Note: the PDK is modified. The flow below ran on ASAP7 with modified .lib files, in which the cells' delays, pin capacitances and power were randomly rescaled. The results are therefore not those of the original ASAP7. The other PDK files (.lef, .gds, wire RC) are unchanged.

## config.mk

```make
export PLATFORM = asap7
export DESIGN_NAME = audio_sample_fifo_flat
export DESIGN_NICKNAME = d
export VERILOG_FILES = /design/src/rtl/audio_sample_fifo_pkg.sv /design/src/rtl/audio_sample_fifo_if.sv /design/src/rtl/audio_sample_fifo_request_ticker.sv /design/src/rtl/audio_sample_fifo.sv /design/src/flat_wrapper.sv
export SDC_FILE = /design/constraint.sdc
export NUM_CORES = 1
export LEC_CHECK = 0
export BUFFER_PORTS_ARGS = -buffer_cell BUFx2_ASAP7_75t_R
export CAP_MARGIN = 20
export CORE_ASPECT_RATIO = 0.8
export CORE_MARGIN = 1
export CORE_UTILIZATION = 56
export CORNER = TC
export CTS_CLUSTER_DIAMETER = 20
export DETAILED_ROUTE_END_ITERATION = 16
export PLACE_DENSITY = 0.78
export RECOVER_POWER = 25
export SLEW_MARGIN = 20
export SYNTH_ARGS = -nofsm -noshare
export SYNTH_HDL_FRONTEND = slang
export SYNTH_SLANG_ARGS = --single-unit
export TC_NLDM_LIB_FILES = /design/modified/asap7sc7p5t_AO_RVT_TT_nldm_211120.lib /design/modified/asap7sc7p5t_INVBUF_RVT_TT_nldm_220122.lib /design/modified/asap7sc7p5t_OA_RVT_TT_nldm_211120.lib /design/modified/asap7sc7p5t_SIMPLE_RVT_TT_nldm_211120.lib /design/modified/asap7sc7p5t_SEQ_RVT_TT_nldm_220123.lib
```

## constraint.sdc

```tcl
# times in ps, capacitances in fF
create_clock -name mon_clk -period 420 [get_ports mon_clk]
set_input_delay 0 -clock mon_clk [delete_from_list [all_inputs] [get_ports mon_clk]]
set_output_delay 0 -clock mon_clk [all_outputs]
set_load 1 [all_outputs]
```

## src/rtl/audio_sample_fifo_pkg.sv

```systemverilog
// Shared types and constants for the audio sample FIFO: stream state, sample
// layout and a helper that builds a stereo sample from its two channels.
package audio_sample_fifo_pkg;

    typedef enum logic [1:0] {
        ST_IDLE  = 2'd0,
        ST_PRIME = 2'd1,
        ST_RUN   = 2'd2,
        ST_DRAIN = 2'd3
    } fifo_state_t;

    localparam int SAMPLE_W = 32;
    localparam int CH_W     = 16;
    localparam int L_LSB    = 16;
    localparam int R_LSB    = 0;

    function automatic logic [SAMPLE_W-1:0] pack_sample(input logic [CH_W-1:0] left,
                                                        input logic [CH_W-1:0] right);
        logic [SAMPLE_W-1:0] s;
        s = '0;
        s[L_LSB +: CH_W] = left;
        s[R_LSB +: CH_W] = right;
        return s;
    endfunction

endpackage

```

## src/rtl/audio_sample_fifo_if.sv

```systemverilog
// Bus between the op decoder / I2S sender (master) and the audio sample FIFO (slave).
interface audio_sample_fifo_if
    import audio_sample_fifo_pkg::*;
#(
    parameter int AW = 4
);

    logic                start;
    logic                stop;
    logic                wr_valid;
    logic [SAMPLE_W-1:0] wr_data;
    logic                rd_ready;
    logic                rd_valid;
    logic [SAMPLE_W-1:0] rd_data;
    logic [AW:0]         count;
    logic                request_mode;
    logic                request_tick;
    logic                overflow;
    logic                underflow;
    logic                active;

    modport master (
        output start, stop, wr_valid, wr_data, rd_ready,
        input  rd_valid, rd_data, count, request_mode, request_tick,
               overflow, underflow, active
    );

    modport slave (
        input  start, stop, wr_valid, wr_data, rd_ready,
        output rd_valid, rd_data, count, request_mode, request_tick,
               overflow, underflow, active
    );

endinterface

```

## src/rtl/audio_sample_fifo_request_ticker.sv

```systemverilog
// Turns a level request into a one-cycle tick on the rising edge and then every
// REQ_PERIOD cycles while the level stays high.
module audio_sample_fifo_request_ticker #(
    parameter int REQ_PERIOD = 256
) (
    input  logic clk,
    input  logic rst,
    input  logic request_mode,
    output logic request_tick
);

    localparam int CW = (REQ_PERIOD > 1) ? $clog2(REQ_PERIOD) : 1;
    localparam logic [CW-1:0] LAST = CW'(REQ_PERIOD - 1);

    logic          mode_d;
    logic [CW-1:0] cnt;

    always_ff @(posedge clk or posedge rst) begin
        if (rst) begin
            mode_d       <= 1'b0;
            cnt          <= '0;
            request_tick <= 1'b0;
        end else begin
            mode_d <= request_mode;
            if (!request_mode) begin
                cnt          <= '0;
                request_tick <= 1'b0;
            end else if (!mode_d) begin
                cnt          <= '0;
                request_tick <= 1'b1;
            end else if (cnt == LAST) begin
                cnt          <= '0;
                request_tick <= 1'b1;
            end else begin
                cnt          <= cnt + 1'b1;
                request_tick <= 1'b0;
            end
        end
    end

endmodule

```

## src/rtl/audio_sample_fifo.sv

```systemverilog
// Elastic buffer for stereo samples between the op decoder and the I2S sender,
// with prime/run/drain stream control and host request generation.
module audio_sample_fifo
    import audio_sample_fifo_pkg::*;
#(
    parameter int AW          = 4,
    parameter int START_LEVEL = 8,
    parameter int LOW_WM      = 4,
    parameter int HIGH_WM     = 12,
    parameter int REQ_PERIOD  = 256
) (
    input  logic               mon_clk,
    input  logic               reset,
    audio_sample_fifo_if.slave bus
);

    localparam int DEPTH = 2 ** AW;
    localparam logic [AW:0] FULL_C  = (AW+1)'(DEPTH);
    localparam logic [AW:0] START_C = (AW+1)'(START_LEVEL);
    localparam logic [AW:0] LOW_C   = (AW+1)'(LOW_WM);
    localparam logic [AW:0] HIGH_C  = (AW+1)'(HIGH_WM);

    fifo_state_t state, state_next;

    logic [SAMPLE_W-1:0] mem [DEPTH];
    logic [AW-1:0]       wr_ptr, rd_ptr;
    logic [AW:0]         count_q, count_next;

    logic flush, accepts, full, rd_valid_c, push, pop;
    logic req_q, req_next;
    logic ovf_q, ovf_next;
    logic unf_q, unf_next;
    logic active_q;
    logic tick;

    always_ff @(posedge mon_clk or posedge reset) begin
        if (reset) state <= ST_IDLE;
        else       state <= state_next;
    end

    // start restarts the stream from any state and overrides stop and any write
    // in the same cycle; transitions look at next-cycle occupancy so the stream
    // reacts in the cycle right after the write/pop that crosses a level.
    always_comb begin
        flush      = bus.start;
        accepts    = (state == ST_PRIME) || (state == ST_RUN);
        full       = (count_q == FULL_C);
        rd_valid_c = ((state == ST_RUN) || (state == ST_DRAIN)) && (count_q != '0);
        pop        = bus.rd_ready && rd_valid_c && !flush;
        push       = bus.wr_valid && accepts && (!full || pop) && !flush;

        count_next = count_q;
        if (flush)              count_next = '0;
        else if (push && !pop)  count_next = count_q + 1'b1;
        else if (pop && !push)  count_next = count_q - 1'b1;

        state_next = state;
        if (bus.start) begin
            state_next = ST_PRIME;
        end else begin
            case (state)
                ST_PRIME: begin
                    if (bus.stop)                    state_next = ST_DRAIN;
                    else if (count_next >= START_C)  state_next = ST_RUN;
                end
                ST_RUN:   if (bus.stop)              state_next = ST_DRAIN;
                ST_DRAIN: if (count_next == '0)      state_next = ST_IDLE;
                default:  state_next = state;
            endcase
        end

        req_next = 1'b0;
        case (state_next)
            ST_PRIME: req_next = 1'b1;
            ST_RUN: begin
                if (count_next <= LOW_C)       req_next = 1'b1;
                else if (count_next >= HIGH_C) req_next = 1'b0;
                else                           req_next = req_q;
            end
            default:  req_next = 1'b0;
        endcase

        ovf_next = bus.wr_valid && accepts && full && !pop && !flush;
        unf_next = bus.rd_ready && (state == ST_RUN) && (count_q == '0);
    end

    always_ff @(posedge mon_clk) begin
        if (push) mem[wr_ptr] <= bus.wr_data;
    end

    always_ff @(posedge mon_clk or posedge reset) begin
        if (reset) begin
            wr_ptr   <= '0;
            rd_ptr   <= '0;
            count_q  <= '0;
            req_q    <= 1'b0;
            ovf_q    <= 1'b0;
            unf_q    <= 1'b0;
            active_q <= 1'b0;
        end else begin
            if (flush) begin
                wr_ptr <= '0;
                rd_ptr <= '0;
            end else begin
                if (push) wr_ptr <= wr_ptr + 1'b1;
                if (pop)  rd_ptr <= rd_ptr + 1'b1;
            end
            count_q  <= count_next;
            req_q    <= req_next;
            ovf_q    <= ovf_next;
            unf_q    <= unf_next;
            active_q <= (state_next != ST_IDLE);
        end
    end

    audio_sample_fifo_request_ticker #(
        .REQ_PERIOD (REQ_PERIOD)
    ) u_ticker (
        .clk          (mon_clk),
        .rst          (reset),
        .request_mode (req_q),
        .request_tick (tick)
    );

    // Gating keeps rd_data at zero whenever no sample is presented.
    assign bus.rd_valid     = rd_valid_c;
    assign bus.rd_data      = rd_valid_c ? mem[rd_ptr] : '0;
    assign bus.count        = count_q;
    assign bus.request_mode = req_q;
    assign bus.request_tick = tick;
    assign bus.overflow     = ovf_q;
    assign bus.underflow    = unf_q;
    assign bus.active       = active_q;

endmodule

```

## src/flat_wrapper.sv

```systemverilog
// flat-port wrapper written by rule: the top's interface ports become plain ports
module audio_sample_fifo_flat import audio_sample_fifo_pkg::*;
#(
    parameter int AW          = 4,
    parameter int START_LEVEL = 8,
    parameter int LOW_WM      = 4,
    parameter int HIGH_WM     = 12,
    parameter int REQ_PERIOD  = 256
)
  (mon_clk, reset, bus_start, bus_stop, bus_wr_valid, bus_wr_data, bus_rd_ready, bus_rd_valid, bus_rd_data, bus_count, bus_request_mode, bus_request_tick, bus_overflow, bus_underflow, bus_active);
  audio_sample_fifo_if #(.AW(AW)) bus_i ();
  input  logic mon_clk;
  input  logic reset;
  input wire logic [$bits(bus_i.start)-1:0] bus_start;
  input wire logic [$bits(bus_i.stop)-1:0] bus_stop;
  input wire logic [$bits(bus_i.wr_valid)-1:0] bus_wr_valid;
  input wire logic [$bits(bus_i.wr_data)-1:0] bus_wr_data;
  input wire logic [$bits(bus_i.rd_ready)-1:0] bus_rd_ready;
  output wire logic [$bits(bus_i.rd_valid)-1:0] bus_rd_valid;
  output wire logic [$bits(bus_i.rd_data)-1:0] bus_rd_data;
  output wire logic [$bits(bus_i.count)-1:0] bus_count;
  output wire logic [$bits(bus_i.request_mode)-1:0] bus_request_mode;
  output wire logic [$bits(bus_i.request_tick)-1:0] bus_request_tick;
  output wire logic [$bits(bus_i.overflow)-1:0] bus_overflow;
  output wire logic [$bits(bus_i.underflow)-1:0] bus_underflow;
  output wire logic [$bits(bus_i.active)-1:0] bus_active;
  assign bus_i.start = bus_start;
  assign bus_i.stop = bus_stop;
  assign bus_i.wr_valid = bus_wr_valid;
  assign bus_i.wr_data = bus_wr_data;
  assign bus_i.rd_ready = bus_rd_ready;
  assign bus_rd_valid = bus_i.rd_valid;
  assign bus_rd_data = bus_i.rd_data;
  assign bus_count = bus_i.count;
  assign bus_request_mode = bus_i.request_mode;
  assign bus_request_tick = bus_i.request_tick;
  assign bus_overflow = bus_i.overflow;
  assign bus_underflow = bus_i.underflow;
  assign bus_active = bus_i.active;
  audio_sample_fifo #(.AW(AW), .START_LEVEL(START_LEVEL), .LOW_WM(LOW_WM), .HIGH_WM(HIGH_WM), .REQ_PERIOD(REQ_PERIOD)) u_core (.mon_clk(mon_clk), .reset(reset), .bus(bus_i));
endmodule
```

## asap7_excerpts/config.mk

```make
# Excerpt of asap7/config.mk
# The design's config.mk overrides what is set with ?=.
export DONT_USE_CELLS          = *x1p*_ASAP7* *xp*_ASAP7*
export DONT_USE_CELLS          += SDF* ICG*
export IO_PLACER_H             ?= M4
export IO_PLACER_V             ?= M5
export MIN_ROUTING_LAYER       ?= M2
export MIN_CLK_ROUTING_LAYER   ?= M4
export MAX_ROUTING_LAYER       ?= M7
```

## asap7_excerpts/tech.lef

```lef
# Excerpt of asap7/lef/asap7_tech_1x_201209.lef
LAYER M1
  TYPE ROUTING ;
  DIRECTION VERTICAL ;
  PITCH 0.036 ;
  WIDTH 0.018 ;
END M1
LAYER M2
  TYPE ROUTING ;
  DIRECTION HORIZONTAL ;
  WIDTH 0.018 ;
  PITCH 0.045 0.036 ;
END M2
LAYER M3
  TYPE ROUTING ;
  DIRECTION VERTICAL ;
  PITCH 0.036 ;
  WIDTH 0.018 ;
END M3
LAYER M4
  TYPE ROUTING ;
  DIRECTION HORIZONTAL ;
  PITCH 0.048 ;
  WIDTH 0.024 ;
END M4
LAYER M5
  TYPE ROUTING ;
  DIRECTION VERTICAL ;
  PITCH 0.048 ;
  WIDTH 0.024 ;
END M5
LAYER M6
  TYPE ROUTING ;
  DIRECTION HORIZONTAL ;
  PITCH 0.064 ;
  WIDTH 0.032 ;
END M6
LAYER M7
  TYPE ROUTING ;
  DIRECTION VERTICAL ;
  PITCH 0.064 ;
  WIDTH 0.032 ;
  TYPE ROUTING ;
  DIRECTION VERTICAL ;
END M7
# Excerpt of asap7/lef/asap7sc7p5t_28_R_1x_220121a.lef
SITE asap7sc7p5t
  CLASS CORE ;
  SIZE 0.054 BY 0.270 ;
END asap7sc7p5t
```

## asap7_excerpts/setRC.tcl

```tcl
# Excerpt of asap7/setRC.tcl
# Resistance in kohm and capacitance in fF, per um of wire. Final timing uses extracted values instead.
set_layer_rc -layer M2 -resistance 4.62311E-02 -capacitance 1.84542E-01
set_layer_rc -layer M3 -resistance 3.63251E-02 -capacitance 1.53955E-01
set_layer_rc -layer M4 -resistance 2.03083E-02 -capacitance 1.89434E-01
set_layer_rc -layer M5 -resistance 1.93005E-02 -capacitance 1.71593E-01
set_layer_rc -layer M6 -resistance 1.18619E-02 -capacitance 1.76146E-01
set_layer_rc -layer M7 -resistance 1.25311E-02 -capacitance 1.47030E-01
set_wire_rc -signal -resistance 3.23151E-02 -capacitance 1.73323E-01
set_wire_rc -clock -resistance 5.13971E-02 -capacitance 1.44549E-01
```

## asap7_excerpts/modified/cells.lib

```liberty
/* modified .lib: these are not the original PDK's values */
/* Excerpt of the modified library that the flow read. Cells: for some kinds of gate, the type with
   the most total area after synthesis (run 1). It also covers part of the worst setup path after
   layout (run 1). Some of that path's arcs have their delay table, with only the index points near
   the path's slews and loads. Where several tables fit an arc's edges, the slowest sets its delay;
   tables that set no delay on this path are left out. The other tables are samples, cut to their
   first index points. All files have the units and conditions of the first. Everything else is left
   out. */
/* /design/modified/asap7sc7p5t_AO_RVT_TT_nldm_211120.lib (modified) */
library (asap7sc7p5t_AO_RVT_TT_nldm_211120) {
  delay_model : table_lookup;
  capacitive_load_unit (1,ff);
  leakage_power_unit : "1pW";
  time_unit : "1ps";
  voltage_unit : "1V";
  input_threshold_pct_fall : 50;
  input_threshold_pct_rise : 50;
  nom_voltage : 0.7;
  output_threshold_pct_fall : 50;
  output_threshold_pct_rise : 50;
  slew_lower_threshold_pct_fall : 10;
  slew_lower_threshold_pct_rise : 10;
  slew_upper_threshold_pct_fall : 90;
  slew_upper_threshold_pct_rise : 90;
  lu_table_template (delay_template_7x7_x1) {
    variable_1 : input_net_transition;
    variable_2 : total_output_net_capacitance;
  }
  power_lut_template (power_template_7x7_x1) {
    variable_1 : input_transition_time;
    variable_2 : total_output_net_capacitance;
  }
  cell (AO21x1_ASAP7_75t_R) {
    area : 0.08748;
    leakage_power () {
      value : 206.266;
    }
    pin (Y) {
      direction : output;
      function : "(A1 * A2) + (B)";
      internal_power () {
        related_pin : "B";
        when : "(!A1 * !A2)";
        rise_power (power_template_7x7_x1) {
          index_1 ("5, 10");
          index_2 ("0.72, 1.44");
          values ( \
            "0.115222, 0.119844", \
            "0.11048, 0.11484" \
          );
        }
      }
    }
    pin (A1) {
      direction : input;
      capacitance : 0.533784;
    }
    pin (A2) {
      direction : input;
      capacitance : 0.547219;
    }
    pin (B) {
      direction : input;
      capacitance : 0.547908;
    }
  }
  cell (AO221x1_ASAP7_75t_R) {
    area : 0.1458;
    pin (Y) {
      direction : output;
      function : "(A1 * A2) + (B1 * B2) + (C)";
      timing () {
        related_pin : "C";
        timing_sense : positive_unate;
        timing_type : combinational;
        when : "(A1 * !A2 * B1 * !B2)";
        cell_fall (delay_template_7x7_x1) {
          index_1 ("5, 10");
          index_2 ("0.72, 1.44");
          values ( \
            "24.642, 27.6517", \
            "25.6825, 28.7055" \
          );
        }
      }
    }
    pin (A1) {
      direction : input;
      capacitance : 0.453034;
    }
    pin (A2) {
      direction : input;
      capacitance : 0.420102;
    }
    pin (B1) {
      direction : input;
      capacitance : 0.497123;
    }
    pin (B2) {
      direction : input;
      capacitance : 0.465556;
    }
    pin (C) {
      direction : input;
      capacitance : 0.462392;
    }
  }
}
/* /design/modified/asap7sc7p5t_INVBUF_RVT_TT_nldm_220122.lib (modified) */
library (asap7sc7p5t_INVBUF_RVT_TT_nldm_211120) {
  lu_table_template (delay_template_7x7_x1) {
    variable_1 : input_net_transition;
    variable_2 : total_output_net_capacitance;
  }
  cell (BUFx2_ASAP7_75t_R) {
    area : 0.0729;
    leakage_power () {
      value : 156.89;
    }
    pin (Y) {
      direction : output;
      function : "A";
    }
    pin (A) {
      direction : input;
      capacitance : 0.475508;
    }
  }
  cell (BUFx3_ASAP7_75t_R) {
    area : 0.08748;
    pin (Y) {
      direction : output;
      function : "A";
      timing () {
        related_pin : "A";
        timing_sense : positive_unate;
        timing_type : combinational;
        cell_rise (delay_template_7x7_x1) {
          index_1 ("20, 40");
          index_2 ("1.44, 2.88, 5.76, 11.52, 23.04");
          values ( \
            "19.9913, 22.3152, 26.4218, 34.066, 49.1257", \
            "25.1146, 27.5076, 31.6829, 39.4234, 54.4671" \
          );
        }
      }
    }
    pin (A) {
      direction : input;
      capacitance : 0.560335;
    }
  }
  cell (BUFx6f_ASAP7_75t_R) {
    area : 0.1458;
    pin (Y) {
      direction : output;
      function : "A";
      timing () {
        related_pin : "A";
        timing_sense : positive_unate;
        timing_type : combinational;
        cell_fall (delay_template_7x7_x1) {
          index_1 ("20, 40");
          index_2 ("23.04, 46.08");
          values ( \
            "33.2732, 45.8226", \
            "39.4563, 51.9892" \
          );
        }
      }
    }
    pin (A) {
      direction : input;
      capacitance : 1.07055;
    }
  }
  cell (INVx1_ASAP7_75t_R) {
    area : 0.04374;
    leakage_power () {
      value : 85.9468;
    }
    pin (Y) {
      direction : output;
      function : "!A";
      timing () {
        related_pin : "A";
        timing_sense : negative_unate;
        timing_type : combinational;
        cell_rise (delay_template_7x7_x1) {
          index_1 ("5, 10, 20");
          index_2 ("0.72, 1.44, 2.88");
          values ( \
            "6.69994, 9.54601, 15.1082", \
            "8.43838, 11.2674, 16.7935", \
            "11.2454, 14.8105, 20.5297" \
          );
        }
      }
    }
    pin (A) {
      direction : input;
      capacitance : 0.533138;
    }
  }
}
/* /design/modified/asap7sc7p5t_OA_RVT_TT_nldm_211120.lib (modified) */
library (asap7sc7p5t_OA_RVT_TT_nldm_211120) {
  lu_table_template (delay_template_7x7_x1) {
    variable_1 : input_net_transition;
    variable_2 : total_output_net_capacitance;
  }
  cell (OA211x2_ASAP7_75t_R) {
    area : 0.11664;
    pin (Y) {
      direction : output;
      function : "(A1 * B * C) + (A2 * B * C)";
      timing () {
        related_pin : "B";
        timing_sense : positive_unate;
        timing_type : combinational;
        when : "(A1 * !A2 * C)";
        cell_rise (delay_template_7x7_x1) {
          index_1 ("5, 10, 20");
          index_2 ("1.44, 2.88, 5.76");
          values ( \
            "34.1399, 39.4057, 48.1923", \
            "35.7627, 41.023, 49.8145", \
            "38.8003, 44.0581, 52.8409" \
          );
        }
      }
    }
    pin (A1) {
      direction : input;
      capacitance : 0.483211;
    }
    pin (A2) {
      direction : input;
      capacitance : 0.511739;
    }
    pin (B) {
      direction : input;
      capacitance : 0.389874;
    }
    pin (C) {
      direction : input;
      capacitance : 0.400409;
    }
  }
  cell (OA21x2_ASAP7_75t_R) {
    area : 0.10206;
    leakage_power () {
      value : 181.378;
    }
    pin (Y) {
      direction : output;
      function : "(A1 * B) + (A2 * B)";
    }
    pin (A1) {
      direction : input;
      capacitance : 0.549137;
    }
    pin (A2) {
      direction : input;
      capacitance : 0.579042;
    }
    pin (B) {
      direction : input;
      capacitance : 0.566927;
    }
  }
}
/* /design/modified/asap7sc7p5t_SIMPLE_RVT_TT_nldm_211120.lib (modified) */
library (asap7sc7p5t_SIMPLE_RVT_TT_nldm_211120) {
  lu_table_template (delay_template_7x7_x1) {
    variable_1 : input_net_transition;
    variable_2 : total_output_net_capacitance;
  }
  power_lut_template (power_template_7x7_x1) {
    variable_1 : input_transition_time;
    variable_2 : total_output_net_capacitance;
  }
  cell (AND2x2_ASAP7_75t_R) {
    area : 0.08748;
    leakage_power () {
      value : 193.224;
    }
    pin (Y) {
      direction : output;
      function : "(A * B)";
      timing () {
        related_pin : "A";
        timing_sense : positive_unate;
        timing_type : combinational;
        cell_rise (delay_template_7x7_x1) {
          index_1 ("5, 10, 20");
          index_2 ("1.44, 2.88");
          values ( \
            "30.6097, 36.2541", \
            "32.5177, 38.1451", \
            "36.1542, 41.772" \
          );
        }
      }
    }
    pin (A) {
      direction : input;
      capacitance : 0.550992;
    }
    pin (B) {
      direction : input;
      capacitance : 0.600007;
    }
  }
  cell (NAND2x1_ASAP7_75t_R) {
    area : 0.08748;
    leakage_power () {
      value : 130.467;
    }
    pin (Y) {
      direction : output;
      function : "(!A) + (!B)";
      timing () {
        related_pin : "A";
        timing_sense : negative_unate;
        timing_type : combinational;
        cell_rise (delay_template_7x7_x1) {
          index_1 ("5, 10");
          index_2 ("0.72, 1.44");
          values ( \
            "10.1696, 13.0745", \
            "11.8506, 14.8509" \
          );
        }
      }
    }
    pin (A) {
      direction : input;
      capacitance : 0.732735;
    }
    pin (B) {
      direction : input;
      capacitance : 0.732845;
    }
  }
  cell (NOR2x1_ASAP7_75t_R) {
    area : 0.08748;
    leakage_power () {
      value : 145.251;
    }
    pin (Y) {
      direction : output;
      function : "(!A * !B)";
      internal_power () {
        related_pin : "B";
        rise_power (power_template_7x7_x1) {
          index_1 ("5, 10, 20");
          index_2 ("0.72, 1.44, 2.88");
          values ( \
            "0.269136, 0.27441, 0.2782", \
            "0.260603, 0.268719, 0.27097", \
            "0.254744, 0.259069, 0.263874" \
          );
        }
      }
    }
    pin (A) {
      direction : input;
      capacitance : 1.0314;
    }
    pin (B) {
      direction : input;
      capacitance : 1.0477;
    }
  }
  cell (NOR2x2_ASAP7_75t_R) {
    area : 0.1458;
    pin (Y) {
      direction : output;
      function : "(!A * !B)";
      timing () {
        related_pin : "B";
        timing_sense : negative_unate;
        timing_type : combinational;
        cell_fall (delay_template_7x7_x1) {
          index_1 ("10, 20, 40, 80");
          index_2 ("2.88, 5.76");
          values ( \
            "11.9785, 16.9954", \
            "15.3933, 20.6171", \
            "20.3337, 27.1331", \
            "26.9286, 36.3423" \
          );
        }
      }
    }
    pin (A) {
      direction : input;
      capacitance : 1.98871;
    }
    pin (B) {
      direction : input;
      capacitance : 2.11235;
    }
  }
  cell (OR2x2_ASAP7_75t_R) {
    area : 0.08748;
    leakage_power () {
      value : 213.264;
    }
    pin (Y) {
      direction : output;
      function : "(A) + (B)";
      timing () {
        related_pin : "A";
        timing_sense : positive_unate;
        timing_type : combinational;
        cell_rise (delay_template_7x7_x1) {
          index_1 ("5, 10, 20");
          index_2 ("1.44, 2.88");
          values ( \
            "16.0735, 19.0044", \
            "17.6061, 20.5508", \
            "20.5315, 23.4382" \
          );
        }
      }
    }
    pin (A) {
      direction : input;
      capacitance : 0.471247;
    }
    pin (B) {
      direction : input;
      capacitance : 0.484311;
    }
  }
  cell (TIEHIx1_ASAP7_75t_R) {
    area : 0.04374;
    leakage_power () {
      value : 1.2188;
    }
    pin (H) {
      direction : output;
      function : "1";
    }
  }
  cell (XNOR2x2_ASAP7_75t_R) {
    area : 0.16038;
    leakage_power () {
      value : 255.46;
    }
    pin (Y) {
      direction : output;
      function : "(A * B) + (!A * !B)";
      timing () {
        related_pin : "A";
        timing_sense : positive_unate;
        timing_type : combinational;
        when : "B";
        cell_rise (delay_template_7x7_x1) {
          index_1 ("5, 10");
          index_2 ("1.44, 2.88, 5.76");
          values ( \
            "25.0254, 29.2488, 36.5017", \
            "26.3449, 30.5677, 37.8221" \
          );
        }
      }
    }
    pin (A) {
      direction : input;
      capacitance : 0.914296;
    }
    pin (B) {
      direction : input;
      capacitance : 0.883927;
    }
  }
}
/* /design/modified/asap7sc7p5t_SEQ_RVT_TT_nldm_220123.lib (modified) */
library (asap7sc7p5t_SEQ_RVT_TT_nldm_220123) {
  lu_table_template (delay_template_7x7) {
    variable_1 : input_net_transition;
    variable_2 : total_output_net_capacitance;
  }
  power_lut_template (passive_power_template_7x1) {
    variable_1 : input_transition_time;
  }
  cell (DFFASRHQNx1_ASAP7_75t_R) {
    area : 0.37908;
    pin (QN) {
      direction : output;
      function : "IQN";
      timing () {
        related_pin : "CLK";
        timing_sense : non_unate;
        timing_type : rising_edge;
        cell_rise (delay_template_7x7) {
          index_1 ("10, 20, 40");
          index_2 ("0.72, 1.44, 2.88");
          values ( \
            "75.2752, 82.6378, 94.7572", \
            "80.0399, 87.427, 99.5333", \
            "87.9622, 95.3267, 107.449" \
          );
        }
      }
    }
    pin (CLK) {
      direction : input;
      capacitance : 0.495302;
    }
    pin (D) {
      direction : input;
      capacitance : 0.600997;
    }
    pin (RESETN) {
      direction : input;
      capacitance : 0.791575;
    }
    pin (SETN) {
      direction : input;
      capacitance : 1.15501;
    }
    ff (IQN,IQNN) {
      clear : "!SETN";
      clocked_on : "CLK";
      next_state : "!D";
      preset : "!RESETN";
    }
  }
  cell (DFFHQNx1_ASAP7_75t_R) {
    area : 0.2916;
    leakage_power () {
      value : 222.845;
    }
    pin (QN) {
      direction : output;
      function : "IQN";
    }
    pin (CLK) {
      direction : input;
      capacitance : 0.507968;
      internal_power () {
        when : "(!D * !QN)";
        fall_power (passive_power_template_7x1) {
          index_1 ("5, 10, 20");
          values ( \
            "0.711558, 0.707302, 0.699987" \
          );
        }
      }
    }
    pin (D) {
      direction : input;
      capacitance : 0.59794;
    }
    ff (IQN,IQNN) {
      clocked_on : "CLK";
      next_state : "!D";
    }
  }
}
```

Results with the modified .lib:
# Use of the excerpt's cells after synthesis (run 1)
[synth_cell_usage]
columns = ["cell_type", "count", "area_um2"]
rows = [
  ["DFFHQNx1", 512, 149.299],
  ["AO21x1", 481, 42.078],
  ["NOR2x1", 428, 37.441],
  ["AO221x1", 120, 17.496],
  ["BUFx2", 185, 13.486],
  ["NAND2x1", 137, 11.985],
  ["DFFASRHQNx1", 29, 10.993],
  ["OA21x2", 103, 10.512],
  ["OA211x2", 90, 10.498],
  ["AND2x2", 115, 10.060],
  ["OR2x2", 35, 3.062],
  ["INVx1", 59, 2.581],
  ["BUFx3", 28, 2.449],
  ["BUFx6f", 16, 2.333],
  ["XNOR2x2", 5, 0.802],
  ["NOR2x2", 1, 0.146],
  ["TIEHIx1", 1, 0.044],
  ["other types (25)", 252, 31.434],
  ["total", 2597, 356.700],
]

# Worst setup path after layout (run 1), arc by arc
# Loads are pin plus wire capacitance. Wire resistance can move a delay away from a plain table lookup.
[layout_launch]
path_kind = "register -> output"
launch_clock_arrival_ps = 100.5
[layout_arcs]
columns = ["cell_type", "arc", "edge_in_out", "wire_delay_in_ps", "input_slew_ps", "load_fF", "cell_delay_ps"]
rows = [
  ["DFFASRHQNx1", "CLK->QN", "rise->rise", 0.0, 17.0, 0.82, 79.6],
  ["BUFx3", "A->Y", "rise->rise", 0.1, 27.9, 6.18, 28.7],
  ["BUFx6f", "A->Y", "rise->rise", 1.5, 23.1, 10.75, 25.4],
  ["NOR2x2", "B->Y", "rise->fall", 1.7, 21.6, 4.87, 19.3],
  ["BUFx6f", "A->Y", "fall->fall", 0.4, 23.3, 30.92, 29.6],
  ["AO21x1", "A2->Y", "fall->fall", 22.6, 79.5, 0.63, 29.1],
  ["AO221x1", "C->Y", "fall->fall", 0.0, 9.3, 0.54, 24.8],
  ["OA211x2", "B->Y", "fall->fall", 0.0, 10.1, 1.15, 45.7],
  ["INVx1", "A->Y", "fall->rise", 0.1, 19.7, 1.14, 13.2],
  ["OA211x2", "B->Y", "rise->rise", 0.2, 15.0, 2.52, 41.0],
  ["BUFx3", "A->Y", "rise->rise", 0.9, 26.9, 1.23, 21.4],
]
[layout_path_end]
arrival_time_ps = 485.7
t_required_ps = 420.0
path_slack_ps = -65.7

Results with the modified .lib:
==> impl_metrics.tcl, run 1 <==
set metrics [dict create \
    layout.cells.non_filler 3245 \
    grt_pass1_wl_um 13400 \
    routed-wl-m4_um 1750 \
    die_x_um 30.2 \
    yosysMostFrequentCell "DFFHQNx1" \
    hp-start "bus_wr_data[10]" \
    crit_fanout 36 \
    cts_sinks 541 \
    p_per_area_nw_per_um2 11200 \
    nFillCells 2363 \
    arrival_ps 486 \
    die-area_sq_um 743 \
    synth_seq_cells 541 \
    fin_crit_ps 486 \
    max_freq_ghz 2.06 \
    antenna_cells 0 \
    yosys.area.top_type "DFFHQNx1" \
    wl_um 9860 \
    cts_tree "built" \
    place_worst_setup_slack_ps -41.8 \
    placementRows 83 \
    synth_area_sq_um 357 \
    synth_top_cell_area_share_pct 41.9 \
    clkTransAtPathRegs_ps 22 \
    required_ps 420 \
    fin_setup_tns_ps -21879 \
    vias 27500 \
    p_leak_nw 704 \
    cts-root-buf "BUFx8" \
    drc 0 \
    whs_path_depth 6 \
    numCtsBuffers 30 \
    final_layout_size_suffix_gt1_share_pct 51.9 \
    hold_end "u_core.mem[14][10]" \
    hold_class "in2reg" \
    yosys_warnings 1 \
    ys.flop_type "DFFHQNx1" \
    cp-startpoint "u_core.rd_ptr[1]" \
    cp-end-kind "primary output" \
    status "complete, but fails checks" \
    grt_start_max_net_pins 66 \
    drt_iter0_markers 771 \
    routabilityCongestion 0.554 \
    rsz0062_at_grt "yes" \
    r2r-start "u_core.bus.count[4]" \
    placed_cells 2883 \
    ir_drop_mv 6.23 \
    synthCells 2597 \
    maxCapViolations 0 \
    grt_pass1_vias 23600 \
    synth_area_leaders "DFFHQNx1 42%, AO21x1 12%, NOR2x1 10%" \
    syn2layout_area_growth_pct 27.5 \
    hold_viol_final 0 \
    clk_latency_ps 103 \
    wl_m2_um 3160 \
    final_area_sq_um 455 \
    die_h_um 24.6 \
    avgViaCountPerCell 8.49 \
    placed_cell_area_sq_um 386 \
    violations "negative setup slack" \
    ant_nets 0 \
    multi_input_area_sq_um 196 \
    fin_skew_ps 10.9 \
    fin_ws_ps -65.7 \
    reg2regPathDepth 11 \
    detail_route.wl_per_cell_um 3.04 \
    regArea_sq_um 160 \
    crit_path_start_kind "register" \
    setup_viol 551 \
    htreeDepth 1 \
    finalCritPeriodShare_pct 116 \
    seq_area_frac_synth_pct 44.9 \
    reg2reg_slack_ps -55 \
    synth_top_cells_by_count "512 x DFFHQNx1, 481 x AO21x1, 428 x NOR2x1" \
    total_power_mw 5.09 \
    final_nets 3055 \
    io_pins 81 \
    dpl.hpwl_um 5300 \
    synth_async_sr_flop_share_pct 5.36 \
    ys_types 42 \
    synth_area_per_cell_sq_um 0.137 \
    r2r_end "u_core.mem[0][31]" \
    max_slew_margin_pct 57.6 \
    tightest_slew_ps 136 \
    initial_core_util_pct 56.5 \
    wl_m3_um 4750 \
    cts_max_path_buffers 3 \
    critPathKind "reg2out" \
    grtUsageTotal_pct 14.1 \
    port_buffers 80 \
    grt.overflow.total 0 \
    drt_pre_antenna_iters 5 \
    core_area_sq_um 632 \
    slew_viol_final 0 \
]
-- layout make-up --
| class | count | share of cell area (%) |
|---|---|---|
| clock buffers | 30 | 2.02 |
| tie cells | 29 | 0.279 |
| flip-flops and latches | 541 | 35.3 |
| clock inverters | 22 | 0.555 |
| repair buffers | 609 | 16.8 |
| inverters | 59 | 0.635 |
| multi-input cells | 1747 | 43.1 |
| well taps | 208 | 1.33 |
-- per-stage QoR --
stage               util (%)  hold slack, ps
finish                  72.0            1.87
global route            72.0           0.671
CTS                     69.0           0.185
detailed placement      61.1            40.4
global placement        61.1            39.6
floorplan                  -           0.825
-- what timing repair did --
item | 4_1_cts | 5_1_grt
gates cloned | 34 | 28
hold endpoints to repair | 558 | 2
setup endpoints to repair | 548 | 551
setup buffers | 31 | 42
pin swaps | 13 | 22
hold buffers | 177 | 2
resized for setup | 325 | 218
-- flip-flops by register name (all words and copies together) (netlist names) --
| register | count |
|---|---|
| u_core.u_ticker.mode_d | 1 |
| u_core.bus.active | 1 |
| u_core.wr_ptr | 4 |
| u_core.u_ticker.cnt | 8 |
| u_core.bus.count | 5 |
| u_core.mem | 512 |
| u_core.rd_ptr | 4 |
| u_core.bus.request_mode | 1 |
| u_core.u_ticker.request_tick | 1 |
| u_core.bus.underflow | 1 |
| u_core.state | 2 |
| u_core.bus.overflow | 1 |
-- layout by cell type (no fill, tap or decap), types with 52 or more instances in the layout --
cell	instances
DFFHQNx1	512
AO21x1	481
NOR2x2	308
BUFx2	241
AO21x2	140
NOR2x1	121
AO221x1	120
BUFx6f	114
BUFx3	113
BUFx12f	105
OA21x2	104
OA211x2	90
AND2x2	90
NAND2x2	85
INVx1	59
NAND2x1	52
-- critical path: stages (launching register included) --
cell and delay (ps):
DFFASRHQNx1 80, BUFx3 29, BUFx6f 25, NOR2x2 19, BUFx6f 30, AO21x1 29
AO221x1 25, OA211x2 46, INVx1 13, OA211x2 41, BUFx3 21
-- metal layers --
| metal | vias up | global-route usage, % | share of wire [%] |
|---|---|---|---|
| M7 | - | 0 | 0 |
| M6 | 0 | 0 | 0.061 |
| M5 | 6 | 1.32 | 1.9 |
| M4 | 233 | 4.77 | 18 |
| M3 | 2516 | 28.0 | 48 |
| M2 | 15100 | 34.5 | 32 |
| M1 | 9736 | - | - |
-- report_power, final --
group,switching [mW],total (mW),internal (mW)
Sequential,0.256,2.68,2.42
Combinational,0.511,1.33,0.823
Clock,0.568,1.08,0.515
Total,1.33,5.09,3.76
-- worst max path at each step --
stage,endpoint,cells after the start
4_1_cts,bus_rd_data[31],10
3_3_place_gp,u_core.mem[13][22],9
3_5_place_dp,u_core.mem[13][22],9
2_1_floorplan,u_core.bus.request_mode,10
6_report,bus_rd_data[18],10
5_1_grt,bus_rd_data[26],11
-- cells by family after synthesis --
logic type,after synthesis,synth area share [%]
flops,541,44.9
compound gates,968,28.1
xor+xnor,8,0.360
other cells,1,0.0123
simple gates,770,19.5
buf+inv,309,7.14
Note: power is estimated with default switching activity, not from simulation.
==> inputs of run 2 (changes only) <==
--- a/config.mk
+++ b/config.mk
@@ -9,12 +9,13 @@
 export CAP_MARGIN = 20
 export CORE_ASPECT_RATIO = 0.8
 export CORE_MARGIN = 1
-export CORE_UTILIZATION = 56
+export CORE_UTILIZATION = 50
 export CORNER = TC
 export CTS_CLUSTER_DIAMETER = 20
 export DETAILED_ROUTE_END_ITERATION = 16
-export PLACE_DENSITY = 0.78
+export PLACE_DENSITY = 0.71
 export RECOVER_POWER = 25
+export REMOVE_ABC_BUFFERS = 1
 export SLEW_MARGIN = 20
 export SYNTH_ARGS = -nofsm -noshare
 export SYNTH_HDL_FRONTEND = slang
Results with the modified .lib:
==> impl_metrics.tcl, run 2 (same netlist as run 1, synthesis figures left out) <==
set metrics [dict create \
    fin_setup_tns_ps -15659 \
    max_slew_margin_pct 53.6 \
    rsz0062_at_grt "yes" \
    required_ps 420 \
    worstPathCellList "BUFx6f > INVx3 > BUFx10 > AO21x1 > AO222x2 > OA211x2 > INVx1 > OA211x2 > BUFx2" \
    vias 26300 \
    placementRows 88 \
    cp-end-kind "primary output" \
    crit_fanout 50 \
    grtUsageTotal_pct 12.3 \
    fin_ws_ps -52.6 \
    hold_end "u_core.mem[11][12]" \
    die-area_sq_um 825 \
    initial_core_util_pct 50.4 \
    regArea_sq_um 160 \
    die_x_um 31.9 \
    io_pins 81 \
    cts_max_path_buffers 3 \
    cts_tree "built" \
    status "complete, but fails checks" \
    grt_pass1_vias 23200 \
    ant_nets 0 \
    p_per_area_nw_per_um2 11600 \
    slew_viol_final 0 \
    core_area_sq_um 708 \
    r2r_end "u_core.mem[13][8]" \
    switchingPower_mw 1.30 \
    p_int_mw 3.75 \
    finalCritPeriodShare_pct 113 \
    hp-start "bus_wr_data[12]" \
    numCtsBuffers 31 \
    seq_power_share_pct 52.3 \
    power_frac_comb_pct 25.2 \
    clk_latency_ps 99 \
    layout_commonest_cell "DFFHQNx1" \
    nFillCells 3167 \
    wl_m3_um 4480 \
    slowest_delay_ps 83 \
    syn2layout_area_growth_pct 22.5 \
    hold_class "in2reg" \
    power.share.switching_pct 25.8 \
    crit_path_start_kind "register" \
    cp_slowest_cell "DFFASRHQNx1" \
    multi_input_area_sq_um 186 \
    drc 0 \
    arrival_ps 473 \
    setup_viol 544 \
    whs_path_depth 6 \
    cts_sinks 541 \
    drt_pre_antenna_iters 4 \
    clkTransAtPathRegs_ps 18 \
    grt_start_max_net_pins 71 \
    htreeDepth 1 \
    reg2regPathDepth 10 \
    regMostFlops "u_core.mem" \
    total_power_mw 5.05 \
    wl_m2_um 3410 \
    drt_iter0_markers 711 \
    p_clk_share_pct 22.5 \
    final_nets 3009 \
    die_h_um 25.9 \
    critPathKind "reg2out" \
    detail_route.wl_per_cell_um 2.86 \
    routed-wl-m4_um 1190 \
    crit_top_cell "OA211x2" \
    max_freq_ghz 2.12 \
    dpl.hpwl_um 4780 \
    violations "negative setup slack" \
    hold_slack_ps 2.65 \
    layout_common_cells "512 x DFFHQNx1, 481 x AO21x1, 254 x BUFx2" \
    routabilityCongestion 0.572 \
    grt.overflow.total 0 \
    fin_crit_ps 473 \
    cts-root-buf "BUFx8" \
    p_leak_nw 648 \
    cp_num_buf_inv 5 \
    fin_skew_ps 12.0 \
    antenna_cells 0 \
    largest_reg_flops 512 \
    tightest_slew_ps 149 \
    hold_viol_final 0 \
    critPathTopFamily "compound AO/OA/AOI/OAI gates" \
    grt_pass1_wl_um 13000 \
    ir_drop_mv 5.07 \
    final_layout_size_suffix_gt1_share_pct 45.8 \
    avgViaCountPerCell 8.18 \
    port_buffers 80 \
    r2r-start "u_core.bus.count[0]" \
    wl_um 9210 \
    maxCapViolations 0 \
    fin_util_pct 61.7 \
    reg2reg_slack_ps -50 \
]
-- run 2: worst reg2reg max path: stages, from the launching register on --
cell         delay, ps
DFFASRHQNx1         93
AND5x2              72
NOR2x2              16
AND3x4              45
OA21x2              37
BUFx6f              22
AND4x2              70
BUFx6f              32
BUFx12f             37
NOR2x2              13
AO21x1              21
-- run 2: final cells by class --
type / count / area share (%)
clock buffer: 34 / 2.26
clock inverter: 24 / 0.677
inverter: 59 / 0.621
multi-input combinational: 1746 / 42.6
sequential: 541 / 36.7
tap: 221 / 1.47
tie: 29 / 0.290
timing repair buffer: 563 / 15.4
-- run 2: how the worst max path moves through the flow --
| stage | startpoint | end | slack [ps] | cells past startpoint |
|---|---|---|---|---|
| 2_1_floorplan | u_core.rd_ptr[1] | bus_rd_data[0] | -989 | 6 |
| 3_5_place_dp | u_core.bus.count[0] | u_core.mem[2][14] | -54 | 8 |
| 6_report | u_core.rd_ptr[1] | bus_rd_data[0] | -53 | 9 |
| 3_3_place_gp | u_core.bus.count[0] | u_core.mem[2][14] | -53 | 8 |
| 4_1_cts | u_core.rd_ptr[1] | bus_rd_data[31] | -43 | 10 |
| 5_1_grt | u_core.rd_ptr[1] | bus_rd_data[25] | -60 | 10 |
-- run 2: repair_timing --
action                                  in CTS  in global routing
setup buffers                               34                 42
cloned                                      44                 24
hold endpoints to repair                   560                  0
resized for setup                          367                228
pin swaps                                   30                 37
endpoints found under the setup margin     549                549
hold buffers                               183                  0
-- run 2: stage by stage --
| stage | std cells | instance area, sq um | worst slack [ps] |
|---|---|---|---|
| 2_1_floorplan | 2375 | 335 | -989 |
| 3_3_place_gp | 2840 | 366 | -53.2 |
| 3_5_place_dp | 2842 | 366 | -53.6 |
| 4_1_cts | 3159 | 420 | -42.8 |
| 5_1_grt | 3217 | 437 | -60.2 |
| 6_report | 3217 | 437 | -52.6 |
-- run 2: per-layer routing --
metal	GRT usage, %	vias up	share of wire (%)
M4	2.23	152	13
M5	1.31	2	1.5
M3	25.2	1847	49
M2	31.0	14700	37
M6	0	0	0
M1	-	9648	-
M7	0	-	0
-- run 2: power by group through the flow --
stage               combinational [mW]  sequential (mW)  clock, mW
floorplan                        0.819             2.66          0
global placement                  1.02             2.65          0
detailed placement                1.03             2.65          0
CTS                               1.22             2.63       1.13
global route                      1.32             2.65       1.18
finish                            1.27             2.64       1.14
==> inputs of run 3 (changes only) <==
--- a/config.mk
+++ b/config.mk
@@ -11,9 +11,10 @@
 export CORE_MARGIN = 1
 export CORE_UTILIZATION = 50
 export CORNER = TC
+export CTS_BUF_LIST = BUFx16f_ASAP7_75t_R
 export CTS_CLUSTER_DIAMETER = 20
 export DETAILED_ROUTE_END_ITERATION = 16
-export PLACE_DENSITY = 0.71
+export PLACE_DENSITY_LB_ADDON = 0.12
 export RECOVER_POWER = 25
 export REMOVE_ABC_BUFFERS = 1
 export SLEW_MARGIN = 20
Results with the modified .lib:
==> impl_metrics.tcl, run 3 (same netlist as run 1, synthesis figures left out) <==
set metrics [dict create \
    p_leak_nw 684 \
    finalCritPeriodShare_pct 112 \
    htreeDepth 2 \
    io_pins 81 \
    slowest_delay_ps 91 \
    reg2regPathDepth 10 \
    dpl.hpwl_um 4840 \
    grt_start_max_net_pins 66 \
    hold_class "in2reg" \
    drc 0 \
    placed_cell_area_sq_um 368 \
    place_worst_setup_slack_ps -57.0 \
    grt_util_m3_pct 25.8 \
    largest_reg_flops 512 \
    arrival_ps 534 \
    p_clk_share_pct 24.2 \
    ant_nets 0 \
    whs_path_depth 5 \
    ir_drop_mv 5.11 \
    syn2layout_area_growth_pct 24.7 \
    seq_power_share_pct 51.4 \
    final_nets 3000 \
    gr-usage-m2_pct 32.1 \
    core_area_sq_um 708 \
    worst-path-stages 10 \
    grt_pass1_wl_um 13200 \
    maxCapViolations 0 \
    fin_skew_ps 7.86 \
    switchingPower_mw 1.31 \
    grtUsageTotal_pct 12.7 \
    initial_core_util_pct 50.4 \
    antenna_cells 0 \
    multi_input_area_sq_um 188 \
    use_m4_pct 2.20 \
    crit_fanout 8 \
    busiest_layer "M2" \
    wl_um 9520 \
    final_area_sq_um 445 \
    violations "negative setup slack" \
    power.share.switching_pct 25.3 \
    regMostFlops "u_core.mem" \
    numCtsBuffers 34 \
    port_buffers 80 \
    routabilityCongestion 0.556 \
    fin_crit_ps 469 \
    fin_util_pct 62.8 \
    rsz0062_at_grt "yes" \
    setup_viol 541 \
    layout_commonest_cell "DFFHQNx1" \
    vias 26400 \
    cts_sinks 541 \
    drt_iter0_markers 702 \
    max_freq_ghz 2.13 \
    clk_latency_ps 74 \
    fin_ws_ps -49.1 \
    detail_route.wl_per_cell_um 2.97 \
    critPathKind "reg2reg" \
    nFillCells 3351 \
    fin_setup_tns_ps -16108 \
    grt_pass1_vias 22900 \
    grt.overflow.total 0 \
    tightest_slew_ps 155 \
    clkTransAtPathRegs_ps 18 \
    p_int_mw 3.86 \
    power_frac_comb_pct 24.5 \
    required_ps 485 \
    final_layout_size_suffix_gt1_share_pct 46.8 \
    worstPathCellList "AND5x2 > NOR2x2 > AND3x2 > OA21x2 > BUFx6f > AND4x2 > BUFx6f > BUFx12f > NOR2x2 > AO21x1" \
    cts-root-buf "BUFx16f" \
    p_per_area_nw_per_um2 11600 \
    cp-end-kind "register" \
    die_x_um 31.9 \
    layout_common_cells "512 x DFFHQNx1, 481 x AO21x1, 224 x NOR2x2" \
    crit_path_start_kind "register" \
    avgViaCountPerCell 8.24 \
    max_slew_margin_pct 51.6 \
    cts_max_path_buffers 3 \
    drt_pre_antenna_iters 4 \
    status "complete, but fails checks" \
    slew_viol_final 0 \
    placementRows 88 \
    regArea_sq_um 160 \
    critPathTopFamily "simple AND/OR/NAND/NOR gates" \
    die_h_um 25.9 \
    cts_tree "built" \
    die-area_sq_um 825 \
    cp_slowest_cell "DFFASRHQNx1" \
    cp_num_buf_inv 3 \
    hold_viol_final 0 \
]
==> run 3: power by group through the flow <==
stage	combinational, mW	clock, mW	sequential [mW]
final	1.27	1.25	2.66
after global routing	1.31	1.29	2.66
after CTS	1.18	1.25	2.63
after detailed placement	1.02	0	2.66
after global placement	1.01	0	2.66
after floorplan	0.819	0	2.66
==> run 3: worst min-delay path, cell delays in order <==
cell	delay (ps)
BUFx2	15
BUFx2	22
BUFx2	21
AND4x1	23
BUFx2	19
==> run 3: final timing paths <==
check	startpoint	endpoint	slack [ps]
max	u_core.bus.count[4]	u_core.mem[13][27]	-49
min	bus_rd_ready	u_core.bus.underflow	5
max reg2reg	u_core.bus.count[4]	u_core.mem[13][27]	-49
min reg2reg	u_core.mem[10][25]	u_core.mem[10][25]	85
max in group asynchronous	reset	u_core.bus.count[0]	298
min in group asynchronous	reset	u_core.u_ticker.request_tick	12
==> run 3: timing repair <==
item	CTS	global route
setup buffers	67	36
pin swaps	25	12
endpoints found under the hold margin	556	0
resized for setup	406	275
setup endpoints to repair	549	549
hold buffers	111	0
gates cloned	53	35
==> run 3: through the flow <==
step           cells  total power, mW  hold WS [ps]
6_report        3209             5.17          4.83
5_1_grt         3209             5.27          4.57
4_1_cts         3144             5.06         0.542
3_5_place_dp    2852             3.67          2.74
3_3_place_gp    2850             3.66          40.0
2_1_floorplan   2375             3.47         -4.87
==> run 3: area by class of cell <==
cell class	instances	share of cell area, %
Clock buffer	37	2.67
Clock inverter	25	0.469
Inverter	59	0.639
Multi-Input combinational cell	1746	42.2
Sequential cell	541	36.0
Tap cell	221	1.45
Tie cell	29	0.285
Timing Repair Buffer	551	16.2
==> run 3: per-layer routing <==
layer	routed length, um	share of wire [%]
M2	3740	39
M3	4570	48
M4	1080	11
M5	132	1.4
M6	0	0
M7	0	0
